File: config.mk
export PLATFORM = ihp-sg13g2
export DESIGN_NAME = mii_phy_frame_source_flat
export DESIGN_NICKNAME = d
export VERILOG_FILES = /design/src/rtl/mii_pkg.sv /design/src/rtl/AXIS_IF.sv /design/src/rtl/crc32_nibble.sv /design/src/rtl/mii_phy_frame_source.sv /design/src/flat_wrapper.sv
export SDC_FILE = /design/constraint.sdc
export NUM_CORES = 1
export LEC_CHECK = 0
export ABC_CLOCK_PERIOD_IN_PS = 1500
export BUFFER_PORTS_ARGS = -buffer_cell sg13g2_buf_2
export CORE_AREA = 24 24 170 173
export DETAILED_ROUTE_END_ITERATION = 12
export DIE_AREA = 0 0 194 197
export GPL_ROUTABILITY_DRIVEN = 0
export GPL_TIMING_DRIVEN = 0
export PLACE_DENSITY_LB_ADDON = 0.08
export SETUP_SLACK_MARGIN = 0.4
export SLEW_MARGIN = 40
export SYNTH_ARGS = -nofsm -noshare
export SYNTH_HDL_FRONTEND = slang
export SYNTH_SLANG_ARGS = --single-unit
export TNS_END_PERCENT = 10
File: constraint.sdc
create_clock -name clk -period 1.5 [get_ports clk]
set_clock_uncertainty 0.05 [all_clocks]
set_input_delay 0.3 -clock clk [delete_from_list [all_inputs] [get_ports clk]]
set_output_delay 0.3 -clock clk [all_outputs]
set_load 0.02 [all_outputs]
File: src/rtl/mii_pkg.sv
// Shared constants and state type for the MII frame source.
// Intended for reuse by a future MII frame checker.
package mii_pkg;

   localparam logic [3:0]  MII_PREAMBLE_NIBBLE = 4'h5;
   localparam logic [3:0]  MII_SFD_HI          = 4'hD;
   localparam logic [31:0] CRC32_POLY          = 32'hEDB88320;
   localparam logic [31:0] CRC32_INIT          = 32'hFFFFFFFF;

   typedef enum logic [2:0] {
      ST_IDLE,
      ST_PREAMBLE,
      ST_SFD,
      ST_DATA,
      ST_PAD,
      ST_FCS,
      ST_IFG,
      ST_DROP
   } mii_src_state_t;

endpackage

File: src/rtl/AXIS_IF.sv
// Byte-wide AXI-Stream bundle with tlast/tuser.
// Transmitter drives the beat, Receiver returns tready.
interface AXIS_IF #(
   parameter int TDATA_WIDTH = 8
);

   logic                   tvalid;
   logic                   tready;
   logic [TDATA_WIDTH-1:0] tdata;
   logic                   tlast;
   logic                   tuser;

   modport Transmitter (
      output tvalid, tdata, tlast, tuser,
      input  tready
   );

   modport Receiver (
      input  tvalid, tdata, tlast, tuser,
      output tready
   );

endinterface

File: src/rtl/crc32_nibble.sv
// Next Ethernet CRC-32 state after shifting in one nibble, lsb first.
// Purely combinational.
module crc32_nibble
   import mii_pkg::*;
(
   input  logic [3:0]  data_i,
   input  logic [31:0] crc_i,
   output logic [31:0] crc_o
);

   logic [31:0] c;

   always_comb begin
      c = crc_i;
      for (int i = 0; i < 4; i++) begin
         if (c[0] ^ data_i[i]) c = (c >> 1) ^ CRC32_POLY;
         else                  c = c >> 1;
      end
      crc_o = c;
   end

endmodule

File: src/rtl/mii_phy_frame_source.sv
// PHY-side MII receive nibble generator: preamble, SFD, data,
// zero padding, FCS, then an enforced inter-frame gap.
module mii_phy_frame_source
   import mii_pkg::*;
#(
   parameter bit ENABLE_PADDING   = 1'b1,
   parameter int MIN_FRAME_LENGTH = 64,
   parameter int PREAMBLE_NIBBLES = 15
) (
   input  logic       clk,
   input  logic       reset_n,
   AXIS_IF.Receiver   s_axis_if,
   output logic [3:0] mii_rxd,
   output logic       mii_rx_dv,
   output logic       mii_rx_er,
   input  logic [7:0] cfg_ifg,
   input  logic       cfg_enable,
   output logic       busy,
   output logic       frame_done,
   output logic       underflow
);

   localparam logic [8:0] PAD_LEN = 9'(MIN_FRAME_LENGTH - 4);
   localparam logic [8:0] PRE_LEN = 9'(PREAMBLE_NIBBLES);

   mii_src_state_t state_q, state_d;
   logic [8:0]  cnt_q, cnt_d;
   logic [7:0]  bytes_q, bytes_d;
   logic [7:0]  data_q, data_d;
   logic        last_q, last_d;
   logic        bad_q, bad_d;
   logic        hi_q, hi_d;
   logic [31:0] crc_q, crc_d;
   logic [3:0]  rxd_q, rxd_d;
   logic        dv_q, dv_d;
   logic        er_q, er_d;
   logic        rdy_q, rdy_d;
   logic        busy_q, busy_d;
   logic        done_q, done_d;
   logic        uf_q, uf_d;

   logic        take;
   logic [31:0] crc_nxt;
   logic [31:0] fcs_sh;
   logic [7:0]  ifg_m;
   logic [8:0]  gap;

   crc32_nibble u_crc (
      .data_i (rxd_q),
      .crc_i  (crc_q),
      .crc_o  (crc_nxt)
   );

   assign fcs_sh = crc_q >> {cnt_q[2:0], 2'b00};
   assign ifg_m  = (cfg_ifg == 8'd0) ? 8'd1 : cfg_ifg;
   // The IDLE cycle before the next preamble counts toward the gap.
   assign gap    = {ifg_m, 1'b0} - 9'd1;

   always_comb begin
      state_d = state_q;
      cnt_d   = cnt_q;
      bytes_d = bytes_q;
      data_d  = data_q;
      last_d  = last_q;
      bad_d   = bad_q;
      hi_d    = hi_q;
      crc_d   = crc_q;
      rxd_d   = rxd_q;
      dv_d    = dv_q;
      er_d    = er_q;
      rdy_d   = rdy_q;
      done_d  = 1'b0;
      uf_d    = 1'b0;
      take    = 1'b0;
      unique case (state_q)
         ST_IDLE: begin
            crc_d   = CRC32_INIT;
            cnt_d   = '0;
            bytes_d = '0;
            hi_d    = 1'b0;
            rxd_d   = '0;
            dv_d    = 1'b0;
            er_d    = 1'b0;
            rdy_d   = 1'b0;
            if (s_axis_if.tvalid && cfg_enable) begin
               state_d = ST_PREAMBLE;
               rxd_d   = MII_PREAMBLE_NIBBLE;
               dv_d    = 1'b1;
               cnt_d   = 9'd1;
            end
         end
         ST_PREAMBLE: begin
            if (cnt_q >= PRE_LEN) begin
               state_d = ST_SFD;
               cnt_d   = '0;
            end else begin
               cnt_d = cnt_q + 9'd1;
            end
         end
         ST_SFD: begin
            if (rdy_q) begin
               take = 1'b1;
            end else begin
               rxd_d = MII_SFD_HI;
               rdy_d = 1'b1;
            end
         end
         ST_DATA: begin
            crc_d = crc_nxt;
            if (!hi_q) begin
               hi_d  = 1'b1;
               rxd_d = data_q[7:4];
               er_d  = bad_q;
               rdy_d = !last_q;
            end else if (rdy_q) begin
               take = 1'b1;
            end else begin
               er_d = 1'b0;
               hi_d = 1'b0;
               if (ENABLE_PADDING && ({1'b0, bytes_q} < PAD_LEN)) begin
                  state_d = ST_PAD;
                  rxd_d   = '0;
               end else begin
                  state_d = ST_FCS;
                  rxd_d   = ~crc_nxt[3:0];
                  cnt_d   = 9'd1;
               end
            end
         end
         ST_PAD: begin
            crc_d = crc_nxt;
            rxd_d = '0;
            hi_d  = !hi_q;
            if (hi_q) begin
               bytes_d = bytes_q + 8'd1;
               if ({1'b0, bytes_q} + 9'd1 >= PAD_LEN) begin
                  state_d = ST_FCS;
                  rxd_d   = ~crc_nxt[3:0];
                  cnt_d   = 9'd1;
               end
            end
         end
         ST_FCS: begin
            if (cnt_q == 9'd8) begin
               state_d = ST_IFG;
               rxd_d   = '0;
               dv_d    = 1'b0;
               cnt_d   = gap;
            end else begin
               rxd_d  = ~fcs_sh[3:0];
               cnt_d  = cnt_q + 9'd1;
               done_d = (cnt_q == 9'd7);
            end
         end
         ST_IFG: begin
            if (cnt_q <= 9'd1) begin
               state_d = ST_IDLE;
               cnt_d   = '0;
            end else begin
               cnt_d = cnt_q - 9'd1;
            end
         end
         ST_DROP: begin
            rxd_d = '0;
            dv_d  = 1'b0;
            er_d  = 1'b0;
            if (s_axis_if.tvalid && rdy_q && s_axis_if.tlast) begin
               state_d = ST_IFG;
               rdy_d   = 1'b0;
               cnt_d   = gap;
            end
         end
         default: state_d = ST_IDLE;
      endcase
      // Byte fetch slot: capture the next byte or abort on a starved stream.
      if (take) begin
         rdy_d = 1'b0;
         hi_d  = 1'b0;
         if (s_axis_if.tvalid) begin
            state_d = ST_DATA;
            data_d  = s_axis_if.tdata[7:0];
            last_d  = s_axis_if.tlast;
            bad_d   = s_axis_if.tuser && s_axis_if.tlast;
            er_d    = s_axis_if.tuser && s_axis_if.tlast;
            rxd_d   = s_axis_if.tdata[3:0];
            bytes_d = (bytes_q == 8'hFF) ? bytes_q : bytes_q + 8'd1;
         end else begin
            state_d = ST_DROP;
            rxd_d   = '0;
            er_d    = 1'b1;
            uf_d    = 1'b1;
            done_d  = 1'b1;
            rdy_d   = 1'b1;
         end
      end
      busy_d = (state_d != ST_IDLE);
   end

   always_ff @(posedge clk) begin
      if (!reset_n) begin
         state_q <= ST_IDLE;
         cnt_q   <= '0;
         bytes_q <= '0;
         data_q  <= '0;
         last_q  <= 1'b0;
         bad_q   <= 1'b0;
         hi_q    <= 1'b0;
         crc_q   <= CRC32_INIT;
         rxd_q   <= '0;
         dv_q    <= 1'b0;
         er_q    <= 1'b0;
         rdy_q   <= 1'b0;
         busy_q  <= 1'b0;
         done_q  <= 1'b0;
         uf_q    <= 1'b0;
      end else begin
         state_q <= state_d;
         cnt_q   <= cnt_d;
         bytes_q <= bytes_d;
         data_q  <= data_d;
         last_q  <= last_d;
         bad_q   <= bad_d;
         hi_q    <= hi_d;
         crc_q   <= crc_d;
         rxd_q   <= rxd_d;
         dv_q    <= dv_d;
         er_q    <= er_d;
         rdy_q   <= rdy_d;
         busy_q  <= busy_d;
         done_q  <= done_d;
         uf_q    <= uf_d;
      end
   end

   assign s_axis_if.tready = rdy_q;
   assign mii_rxd          = rxd_q;
   assign mii_rx_dv        = dv_q;
   assign mii_rx_er        = er_q;
   assign busy             = busy_q;
   assign frame_done       = done_q;
   assign underflow        = uf_q;

endmodule

File: src/flat_wrapper.sv
// flat-port wrapper written by rule: the top's interface ports become plain ports
module mii_phy_frame_source_flat import mii_pkg::*;
#(
   parameter bit ENABLE_PADDING   = 1'b1,
   parameter int MIN_FRAME_LENGTH = 64,
   parameter int PREAMBLE_NIBBLES = 15
)
  (clk, reset_n, mii_rxd, mii_rx_dv, mii_rx_er, cfg_ifg, cfg_enable, busy, frame_done, underflow, s_axis_if_tvalid, s_axis_if_tdata, s_axis_if_tlast, s_axis_if_tuser, s_axis_if_tready);
  AXIS_IF #(.TDATA_WIDTH(8)) s_axis_if_i ();
  input  logic clk;
  input  logic reset_n;
  output logic [3:0] mii_rxd;
  output logic mii_rx_dv;
  output logic mii_rx_er;
  input  logic [7:0] cfg_ifg;
  input  logic cfg_enable;
  output logic busy;
  output logic frame_done;
  output logic underflow;
  input wire logic [$bits(s_axis_if_i.tvalid)-1:0] s_axis_if_tvalid;
  input wire logic [$bits(s_axis_if_i.tdata)-1:0] s_axis_if_tdata;
  input wire logic [$bits(s_axis_if_i.tlast)-1:0] s_axis_if_tlast;
  input wire logic [$bits(s_axis_if_i.tuser)-1:0] s_axis_if_tuser;
  output wire logic [$bits(s_axis_if_i.tready)-1:0] s_axis_if_tready;
  assign s_axis_if_i.tvalid = s_axis_if_tvalid;
  assign s_axis_if_i.tdata = s_axis_if_tdata;
  assign s_axis_if_i.tlast = s_axis_if_tlast;
  assign s_axis_if_i.tuser = s_axis_if_tuser;
  assign s_axis_if_tready = s_axis_if_i.tready;
  mii_phy_frame_source #(.ENABLE_PADDING(ENABLE_PADDING), .MIN_FRAME_LENGTH(MIN_FRAME_LENGTH), .PREAMBLE_NIBBLES(PREAMBLE_NIBBLES)) u_core (.clk(clk), .reset_n(reset_n), .s_axis_if(s_axis_if_i), .mii_rxd(mii_rxd), .mii_rx_dv(mii_rx_dv), .mii_rx_er(mii_rx_er), .cfg_ifg(cfg_ifg), .cfg_enable(cfg_enable), .busy(busy), .frame_done(frame_done), .underflow(underflow));
endmodule
==> impl_metrics.py, run 1 <==
metrics = {
    "synthesis": {
        "yosys-top-cells-area": "dfrbpq_1, o21ai_1, nand2_1",
        "syn_avg_cell_area_um2": 14.5,
        "synth_seq_cells": 69,
        "synth_top_area_cell": "dfrbpq_1",
        "yosysWarnings": 1,
        "synthCells": 578,
        "synth_mux_area_share_pct": 4.29,
        "netlist.area_leader.share_pct": 40.2,
        "ys.flop_type": "dfrbpq_1",
        "ys_seq_area_share_pct": 40.2,
        "yosys.area_share.simple_pct": 25.0,
        "synth_area_um2": 8410,
        "synth-compound-area-share_pct": 18.3,
        "synth_xor_area_share_pct": 6.21,
        "ys_types": 36,
        "synth_comb_area_leader": "simple AND/OR/NAND/NOR gates",
    },
    "floorplanning": {
        "dieHeight_um": 197,
        "core-area_um2": 21000,
        "n_tap_cell": 0,
        "row_count": 38,
        "die_x_um": 194,
        "die_area_um2": 38200,
        "ioPinCount": 32,
        "initial_core_util_pct": 40.1,
    },
    "route": {
        "num_vias": 4959,
        "drtIter0Drc": 362,
        "route.detailed.drc": 0,
        "wl_um": 20900,
        "ant_nets": 0,
        "wl_per_cell_um": 25.8,
        "dr.pass1.iters": 5,
        "via_per_inst": 6.14,
    },
    "power_and_ir_drop": {
        "peakVddDrop_v": 0.00545,
        "power.leakage_nw": 659,
        "power_density_nw_per_um2": 433,
        "fin_total_pwr_mw": 5.08,
    },
    "timing": {
        "worst_pin_slew_ps": 353,
        "finalCriticalPeriod_ps": 1480,
        "slew_headroom_pct": 85.9,
        "finalSetupViolations": 0,
        "max_freq_mhz": 673,
        "tns_ps": 0,
        "hold_viol_final": 0,
        "slew_violations": 0,
        "finalCritPeriodShare_pct": 99.0,
        "rsz0062_at_grt": "yes",
        "drv_fanout": 1,
    },
    "layout": {
        "final_util_pct": 55.9,
        "fin_nets": 821,
        "fin_area_um2": 11700,
        "nFillCells": 1183,
        "layout-drive-gt1-share_pct": 22.6,
        "final_common_cell": "buf_1",
        "layout_common_cells": "buf_1, tiehi, o21ai_1, dfrbpq_1, buf_2",
        "antenna_cells": 0,
        "syn_to_final_growth_pct": 39.4,
    },
    "worst_setup_path": {
        "end_kind": "register",
        "reg2reg_slack_ps": 20,
        "cp_max_fo": 5,
        "cp.arrival_ps": 1600,
        "critical_path_class": "register to register",
        "critPathLaunchType": "register",
        "cp.required_ps": 1620,
    },
    "clocking": {
        "cts_tree": "built",
        "clk_pin_slew_ps": 30,
        "ctsLongestPathBuffers": 2,
        "clk_latency_ps": 300,
        "numCtsBuffers": 17,
        "htreeDepth": 4,
        "cts-root-buf": "buf_8",
        "cts_sinks": 69,
        "cts_hold_buffers": 0,
    },
    "grt": {
        "grt_start_max_net_pins": 17,
        "grt_antenna_before_repair": 0,
        "grt_pass1_vias": 4801,
        "grt.total_usage_pct": 7.41,
        "grt_overflow": 0,
        "grt_pass1_wl_um": 32400,
    },
    "status": {
        "violations": "max-fanout violations",
        "status": "finished with violations",
    },
    "job": {
        "maxCapViolCount": 0,
    },
    "placement": {
        "io_buffers": 30,
        "place_area_um2": 9420,
        "hpwl_um": 14900,
    },
    "worst_hold_path": {
        "hold_class": "input port to register",
    },
}
==> what timing repair did <==
item,4_1_cts,5_1_grt
pin swaps,25,40
setup buffers,51,20
setup endpoints to repair,69,69
gates resized for setup,96,65
==> critical path, cell delays in order, from the launching register on <==
cell and delay, ps:
dfrbpq_1 170, buf_2 80, buf_8 80, nor4_2 190, buf_1 120, nand4_1 130
buf_1 120, a21oi_2 170, o21ai_1 90, and2_1 90, o21ai_1 70
==> cells by family after synthesis <==
kind of cell,count (synthesis)
buf+inv,62
flops,69
simple gates,242
mux,10
other cells,1
xor+xnor,36
compound gates,158
==> synthesized netlist by cell type (10+ instances only) <==
library cell	number
xnor2_1	27
nand2_1	83
a221oi_1	11
inv_1	12
o21ai_1	67
nand4_1	10
nor2_1	39
nor3_1	22
buf_2	11
nand2b_1	14
buf_1	35
nand3_1	27
dfrbpq_1	69
and2_1	15
a21oi_1	63
==> layout make-up <==
cell class / instances / area [µm²] / share of cell area, %
clock buffer: 17 / 749 / 6.39
sequential: 69 / 3390 / 28.9
buffer: 50 / 642 / 5.48
tie: 69 / 501 / 4.27
inverter: 12 / 68.9 / 0.588
timing repair buffer: 134 / 1560 / 13.3
multi-input combinational: 446 / 4750 / 40.5
clock inverter: 11 / 59.9 / 0.511
==> per-stage QoR <==
step                      setup WS [ps]  cells  hold slack, ps
after floorplan                     183    646             226
after global placement             -153    676             242
after detailed placement           -349    709             246
after CTS                          49.5    788             118
after global routing              -88.5    808             109
final                              15.0    808             124
==> flip-flops by register name (all words and copies together) (netlist names) <==
name	count
u_core.underflow	1
u_core.s_axis_if.tready	1
u_core.mii_rx_dv	1
u_core.crc_q	32
u_core.mii_rx_er	1
u_core.busy	1
u_core.data_q	4
u_core.bad_q	1
u_core.bytes_q	8
u_core.frame_done	1
u_core.last_q	1
u_core.mii_rxd	4
u_core.hi_q	1
u_core.cnt_q	9
u_core.state_q	3
==> per-layer routing <==
layer   GRT usage, %  wire length [µm]  up-vias
Metal2          19.3             11000     2284
Metal4        0.0806              1100        8
Metal1             -                 -     2472
Metal5             0                41        -
Metal3          11.1              8700      195
==> path summary, 6_finish.rpt <==
check | from | to | cells after the start
max | u_core.cnt_q[5] | u_core.cnt_q[5] | 10
min | s_axis_if_tdata[4] | u_core.data_q[4] | 3
max reg2reg | u_core.cnt_q[5] | u_core.cnt_q[5] | 10
min reg2reg | u_core.data_q[4] | u_core.data_q[4] | 2
==> report_power, final <==
part           switching [mW]  internal (mW)  total, mW
registers              0.0104           2.39       2.40
logic                   0.206          0.161      0.367
clock network           0.691           1.62       2.31
total                   0.907           4.17       5.08
(Power assumes the default switching activity.)
==> run 2: changes to the inputs <==
--- a/config.mk
+++ b/config.mk
@@ -7,6 +7,8 @@
 export LEC_CHECK = 0
 export ABC_CLOCK_PERIOD_IN_PS = 1500
 export BUFFER_PORTS_ARGS = -buffer_cell sg13g2_buf_2
+export CELL_PAD_IN_SITES_DETAIL_PLACEMENT = 0
+export CELL_PAD_IN_SITES_GLOBAL_PLACEMENT = 1
 export CORE_AREA = 24 24 170 173
 export DETAILED_ROUTE_END_ITERATION = 12
 export DIE_AREA = 0 0 194 197
==> impl_metrics.py, run 2 (same netlist as run 1, synthesis figures left out) <==
metrics = {
    "status": {
        "status": "finished with violations",
        "violations": "max-fanout violations",
    },
    "floorplanning": {
        "dieHeight_um": 197,
        "initial_core_util_pct": 40.1,
        "die_area_um2": 38200,
        "core-area_um2": 21000,
        "n_tap_cell": 0,
        "ioPinCount": 32,
        "row_count": 38,
        "die_x_um": 194,
    },
    "power_and_ir_drop": {
        "combPwrFrac_pct": 7.5,
        "pwr-share-clk_pct": 45.9,
        "switchingPower_mw": 0.933,
        "p_int_mw": 4.21,
        "peakVddDrop_v": 0.00786,
        "fin_total_pwr_mw": 5.14,
        "p_seq_share_pct": 46.7,
        "swShare_pct": 18.1,
        "power.leakage_nw": 651,
        "power_density_nw_per_um2": 431,
    },
    "grt": {
        "grt_start_max_net_pins": 17,
        "metal4_usage_pct": 0.127,
        "use_metal2_pct": 18.7,
        "grt.total_usage_pct": 7.45,
        "top_usage_layer": "Metal2",
        "grt_antenna_before_repair": 0,
        "grt_overflow": 0,
        "grtUsagemetal3_pct": 11.6,
        "grt_pass1_vias": 4902,
        "grt_pass1_wl_um": 32500,
    },
    "worst_setup_path": {
        "critical_path_class": "register to register",
        "critPathLaunchType": "register",
        "cp.required_ps": 1620,
        "ff2ff_path_depth": 10,
        "cp_max_fo": 5,
        "end_kind": "register",
        "cp.arrival_ps": 1560,
    },
    "placement": {
        "hpwl_um": 15100,
        "io_buffers": 30,
    },
    "timing": {
        "rsz0062_at_grt": "yes",
        "hold_viol_final": 0,
        "drv_fanout": 1,
        "holdWs_ps": 126,
        "slew_headroom_pct": 89.7,
        "finalCritPeriodShare_pct": 96.2,
        "finalSetupViolations": 0,
        "finalCriticalPeriod_ps": 1440,
        "worst_pin_slew_ps": 258,
        "max_freq_mhz": 693,
        "slew_violations": 0,
    },
    "layout": {
        "antenna_cells": 0,
        "fin_nets": 842,
        "final_common_cell": "buf_1",
        "layout_common_cells": "buf_1, nand2_1, tiehi, o21ai_1, buf_2",
        "final_util_pct": 57.0,
        "reg_top3": "u_core.crc_q x32, u_core.cnt_q x9, u_core.bytes_q x8",
        "largest_reg_flops": 32,
        "layout-drive-gt1-share_pct": 21.6,
        "top_register": "u_core.crc_q",
        "syn_to_final_growth_pct": 42.0,
    },
    "route": {
        "routed-wl-metal4_um": 838,
        "metal2Wirelength_um": 11200,
        "num_vias": 4900,
        "wl_per_cell_um": 25.3,
        "ant_nets": 0,
        "drtIter0Drc": 328,
        "wl_um": 21100,
        "route.detailed.drc": 0,
        "via_per_inst": 5.88,
        "dr.pass1.iters": 4,
        "wl_metal3_um": 8970,
    },
    "worst_hold_path": {
        "hold_class": "input port to register",
        "holdPathStages": 3,
    },
    "clocking": {
        "ctsLongestPathBuffers": 2,
        "clk_latency_ps": 300,
        "cts-root-buf": "buf_8",
        "cts_sinks": 69,
        "cts_tree": "built",
        "numCtsBuffers": 17,
        "htreeDepth": 4,
        "clk_pin_slew_ps": 30,
    },
    "job": {
        "maxCapViolCount": 0,
    },
}
run 2: timing repair:
| action | CTS | global route |
|---|---|---|
| setup buffers | 52 | 40 |
| resized for setup | 111 | 41 |
| pin swaps | 27 | 24 |
| hold buffers | 0 | 0 |
| endpoints found under the setup margin | 69 | 69 |
run 2: critical path, stage by stage, from the launching register on:
cell	delay (ps)
dfrbpq_1	170
buf_2	80
buf_8	80
nor4_2	160
buf_2	130
nand4_1	100
buf_2	120
a21oi_2	170
buf_1	120
a21oi_1	70
a21oi_1	80
run 2: final timing paths:
kind | endpoint | start | slack, ps
worst max-delay path | u_core.cnt_q[6] | u_core.cnt_q[5] | 60
worst min-delay path | u_core.data_q[7] | s_axis_if_tdata[7] | 130
worst max register to register | u_core.cnt_q[6] | u_core.cnt_q[5] | 60
worst min register to register | u_core.data_q[4] | u_core.data_q[4] | 250
run 2: power groups by stage:
stage / combinational, mW / sequential (mW) / clock (mW)
after floorplan: 0.205 / 2.42 / 0
after global placement: 0.301 / 2.42 / 0
after detailed placement: 0.311 / 2.42 / 0
after CTS: 0.345 / 2.40 / 2.40
after global routing: 0.419 / 2.40 / 2.49
final: 0.386 / 2.40 / 2.36
run 2: area by class of cell:
class                      instances  area (µm²)
fill                            1155        9020
multi-input combinational        446        4740
sequential                        69        3390
timing repair buffer             155        1730
clock buffer                      21         778
buffer                            50         679
tie                               69         501
inverter                          12        65.3
clock inverter                    11        59.9
run 2: per-stage QoR:
| stage | setup slack, ps | TNS, ps | area, µm² | cells |
|---|---|---|---|---|
| 2_1_floorplan | 183 | 0 | 8910 | 646 |
| 3_3_place_gp | -192 | -1640 | 9180 | 676 |
| 3_5_place_dp | -356 | -12330 | 9420 | 709 |
| 4_1_cts | 96.1 | 0 | 11400 | 793 |
| 5_1_grt | -9.78 | -10.2 | 11900 | 833 |
| 6_report | 56.7 | 0 | 11900 | 833 |
run 2: routing by layer:
metal	part of all wire, %	vias up
Metal2	53	2246
Metal1	-	2521
Metal4	4.0	2
Metal3	43	131
Metal5	0.052	-
==> run 3: changes to the inputs <==
--- a/config.mk
+++ b/config.mk
@@ -5,13 +5,14 @@
 export SDC_FILE = /design/constraint.sdc
 export NUM_CORES = 1
 export LEC_CHECK = 0
+export ABC_AREA = 1
 export ABC_CLOCK_PERIOD_IN_PS = 1500
 export BUFFER_PORTS_ARGS = -buffer_cell sg13g2_buf_2
 export CELL_PAD_IN_SITES_DETAIL_PLACEMENT = 0
 export CELL_PAD_IN_SITES_GLOBAL_PLACEMENT = 1
-export CORE_AREA = 24 24 170 173
+export CORE_AREA = 24 24 169 172
 export DETAILED_ROUTE_END_ITERATION = 12
-export DIE_AREA = 0 0 194 197
+export DIE_AREA = 0 0 193 196
 export GPL_ROUTABILITY_DRIVEN = 0
 export GPL_TIMING_DRIVEN = 0
 export PLACE_DENSITY_LB_ADDON = 0.08
==> impl_metrics.py, run 3 <==
metrics = {
    "worst_setup_path": {
        "critPathTopFamily": "buffers and inverters",
        "end_kind": "register",
        "critical_path_class": "register to register",
        "cp_max_fo": 8,
        "path_cells": "buf_8 > buf_16 > nand2_2 > nor2_2 > inv_4 > o21ai_1 > nand2_2 > nor2_2 > buf_8 > buf_16 > inv_8 > nand2_2 > o21ai_1 > buf_8 > a22oi_1 > nor2_1",
        "critPathLaunchType": "register",
        "crit_path_top_delay_cell": "dfrbpq_1",
        "crit_buf_inv": 7,
        "cp.arrival_ps": 1670,
        "cp.required_ps": 1620,
        "critPathMaxStageDelay_ps": 190,
    },
    "grt": {
        "grt_antenna_before_repair": 0,
        "grt.total_usage_pct": 7.51,
        "grt_pass1_vias": 4503,
        "grt_start_max_net_pins": 17,
        "grt_overflow": 0,
        "grt_pass1_wl_um": 31700,
    },
    "timing": {
        "max_freq_mhz": 648,
        "rsz0062_at_grt": "yes",
        "finalCritPeriodShare_pct": 103,
        "tns_ps": -296,
        "finalCriticalPeriod_ps": 1540,
        "finalSetupViolations": 11,
        "drv_fanout": 1,
        "slew_headroom_pct": 84.1,
        "fin_ws_ps": -42.8,
        "slew_violations": 0,
        "worst_pin_slew_ps": 397,
        "hold_viol_final": 0,
    },
    "synthesis": {
        "yosysWarnings": 1,
        "yosys-top-cells-count": "a21oi_1, dfrbpq_1, nand2_1, inv_1, o21ai_1",
        "ys_seq_area_share_pct": 40.9,
        "synth_seq_cells": 69,
        "synth_most_common_cell": "a21oi_1",
        "synthCells": 611,
        "synth_top_area_cell": "dfrbpq_1",
        "netlist.area_leader.share_pct": 40.9,
        "ys.flop_type": "dfrbpq_1",
        "synth_area_um2": 8270,
        "yosys-top-cells-area": "dfrbpq_1, a21oi_1, o21ai_1",
        "syn_avg_cell_area_um2": 13.5,
        "ys_types": 34,
    },
    "clocking": {
        "clk_latency_ps": 300,
        "clk_pin_slew_ps": 30,
        "cts_tree": "built",
        "htreeDepth": 4,
        "cts-root-buf": "buf_8",
        "cts_hold_buffers": 0,
        "cts_sinks": 69,
        "ctsLongestPathBuffers": 2,
        "numCtsBuffers": 17,
    },
    "layout": {
        "final_common_cell": "a21oi_1",
        "syn_to_final_growth_pct": 35.7,
        "nFillCells": 1231,
        "layout_common_cells": "a21oi_1, tiehi, inv_1, o21ai_1, dfrbpq_1",
        "final_util_pct": 53.9,
        "fin_cells": 804,
        "fin_nets": 817,
        "largest_reg_flops": 32,
        "layout-drive-gt1-share_pct": 22.9,
        "top_register": "u_core.crc_q",
        "fin_area_um2": 11200,
        "antenna_cells": 0,
        "reg_top3": "u_core.crc_q x32, u_core.cnt_q x9, u_core.bytes_q x8",
    },
    "floorplanning": {
        "core-area_um2": 20800,
        "ioPinCount": 32,
        "row_count": 38,
        "initial_core_util_pct": 39.7,
        "n_tap_cell": 0,
        "dieHeight_um": 196,
        "die_area_um2": 37800,
        "die_x_um": 193,
    },
    "status": {
        "status": "finished with violations",
        "violations": "max-fanout violations, negative setup slack",
    },
    "route": {
        "via_per_inst": 5.79,
        "num_vias": 4658,
        "dr.pass1.iters": 4,
        "ant_nets": 0,
        "drtIter0Drc": 290,
        "wl_per_cell_um": 26.3,
        "route.detailed.drc": 0,
        "wl_um": 21100,
    },
    "worst_hold_path": {
        "hold_class": "input port to register",
    },
    "power_and_ir_drop": {
        "power.leakage_nw": 674,
        "power_density_nw_per_um2": 472,
        "fin_total_pwr_mw": 5.30,
        "peakVddDrop_v": 0.0231,
    },
    "placement": {
        "hpwl_um": 16100,
        "io_buffers": 31,
        "place_area_um2": 9210,
        "place_inst": 733,
    },
    "job": {
        "maxCapViolCount": 0,
    },
}
## run 3: cell types whose count changed after synthesis, sizes merged, moves of 7 or more
cell / delta
buf: -20
inv: +62
nor2: +13
a21oi: +26
nand4: -7
a22oi: +13
mux4: -9
and2: -9
nand3: +7
## run 3: worst register-to-register path, stage delays in order, from the launching register on
cell and delay (ps):
dfrbpq_1 190, buf_8 80, buf_16 70, nand2_2 50
nor2_2 110, inv_4 40, o21ai_1 130, nand2_2 100
nor2_2 80, buf_8 90, buf_16 70, inv_8 30
nand2_2 30, o21ai_1 80, buf_8 100, a22oi_1 80
nor2_1 40
## run 3: repair_timing
action / CTS / global route
setup endpoints to repair: 69 / 69
resized for setup: 102 / 45
setup buffers: 28 / 15
hold endpoints to repair: 0 / 0
pin swaps: 26 / 40
## run 3: cell type report
cell class	count	area [µm²]	area share, %
flip-flops and latches	69	3400	30.3
clock inverters	11	59.9	0.534
multi-input cells	437	4320	38.5
inverters	74	479	4.27
clock buffers	17	749	6.68
plain buffers	30	488	4.35
repair buffers	97	1220	10.9
tie cells	69	501	4.46
## run 3: cell families after synthesis
group / Yosys count / synth area share (%)
buffers and inverters: 104 / 9.33
AOI/OAI and AO/OA: 181 / 20.8
and+or+nand+nor: 217 / 22.1
DFF: 69 / 40.9
other: 1 / 0.0878
xor gates and xnor gates: 39 / 6.85
## run 3: power breakdown
group | internal [mW] | total, mW | switching [mW]
clock network | 1.62 | 2.30 | 0.686
registers | 2.45 | 2.49 | 0.0335
logic | 0.219 | 0.509 | 0.290
total | 4.29 | 5.30 | 1.01
## run 3: layer usage
layer | vias to the layer above | global-route usage [%] | part of all wire (%) | wire (µm)
Metal2 | 2091 | 19.0 | 53 | 11200
Metal1 | 2411 | - | - | -
Metal5 | - | 0 | 0 | 0
Metal3 | 156 | 11.3 | 42 | 8770
Metal4 | 0 | 0.556 | 5.2 | 1110
## run 3: path summary, 6_finish.rpt
| path | start | endpoint | slack (ps) | cells after the start |
|---|---|---|---|---|
| setup / recovery | u_core.state_q[0] | u_core.bytes_q[1] | -40 | 16 |
| hold / removal | s_axis_if_tdata[5] | u_core.data_q[5] | 130 | 3 |
| setup reg to reg | u_core.state_q[0] | u_core.bytes_q[1] | -40 | 16 |
| hold reg to reg | u_core.data_q[4] | u_core.data_q[4] | 240 | 2 |
## run 3: through the flow
step | hold WS [ps] | setup slack (ps)
floorplan | 216 | 112
global placement | 238 | -130
detailed placement | 242 | -703
CTS | 113 | -71.2
global route | 119 | -138
finish | 129 | -42.8
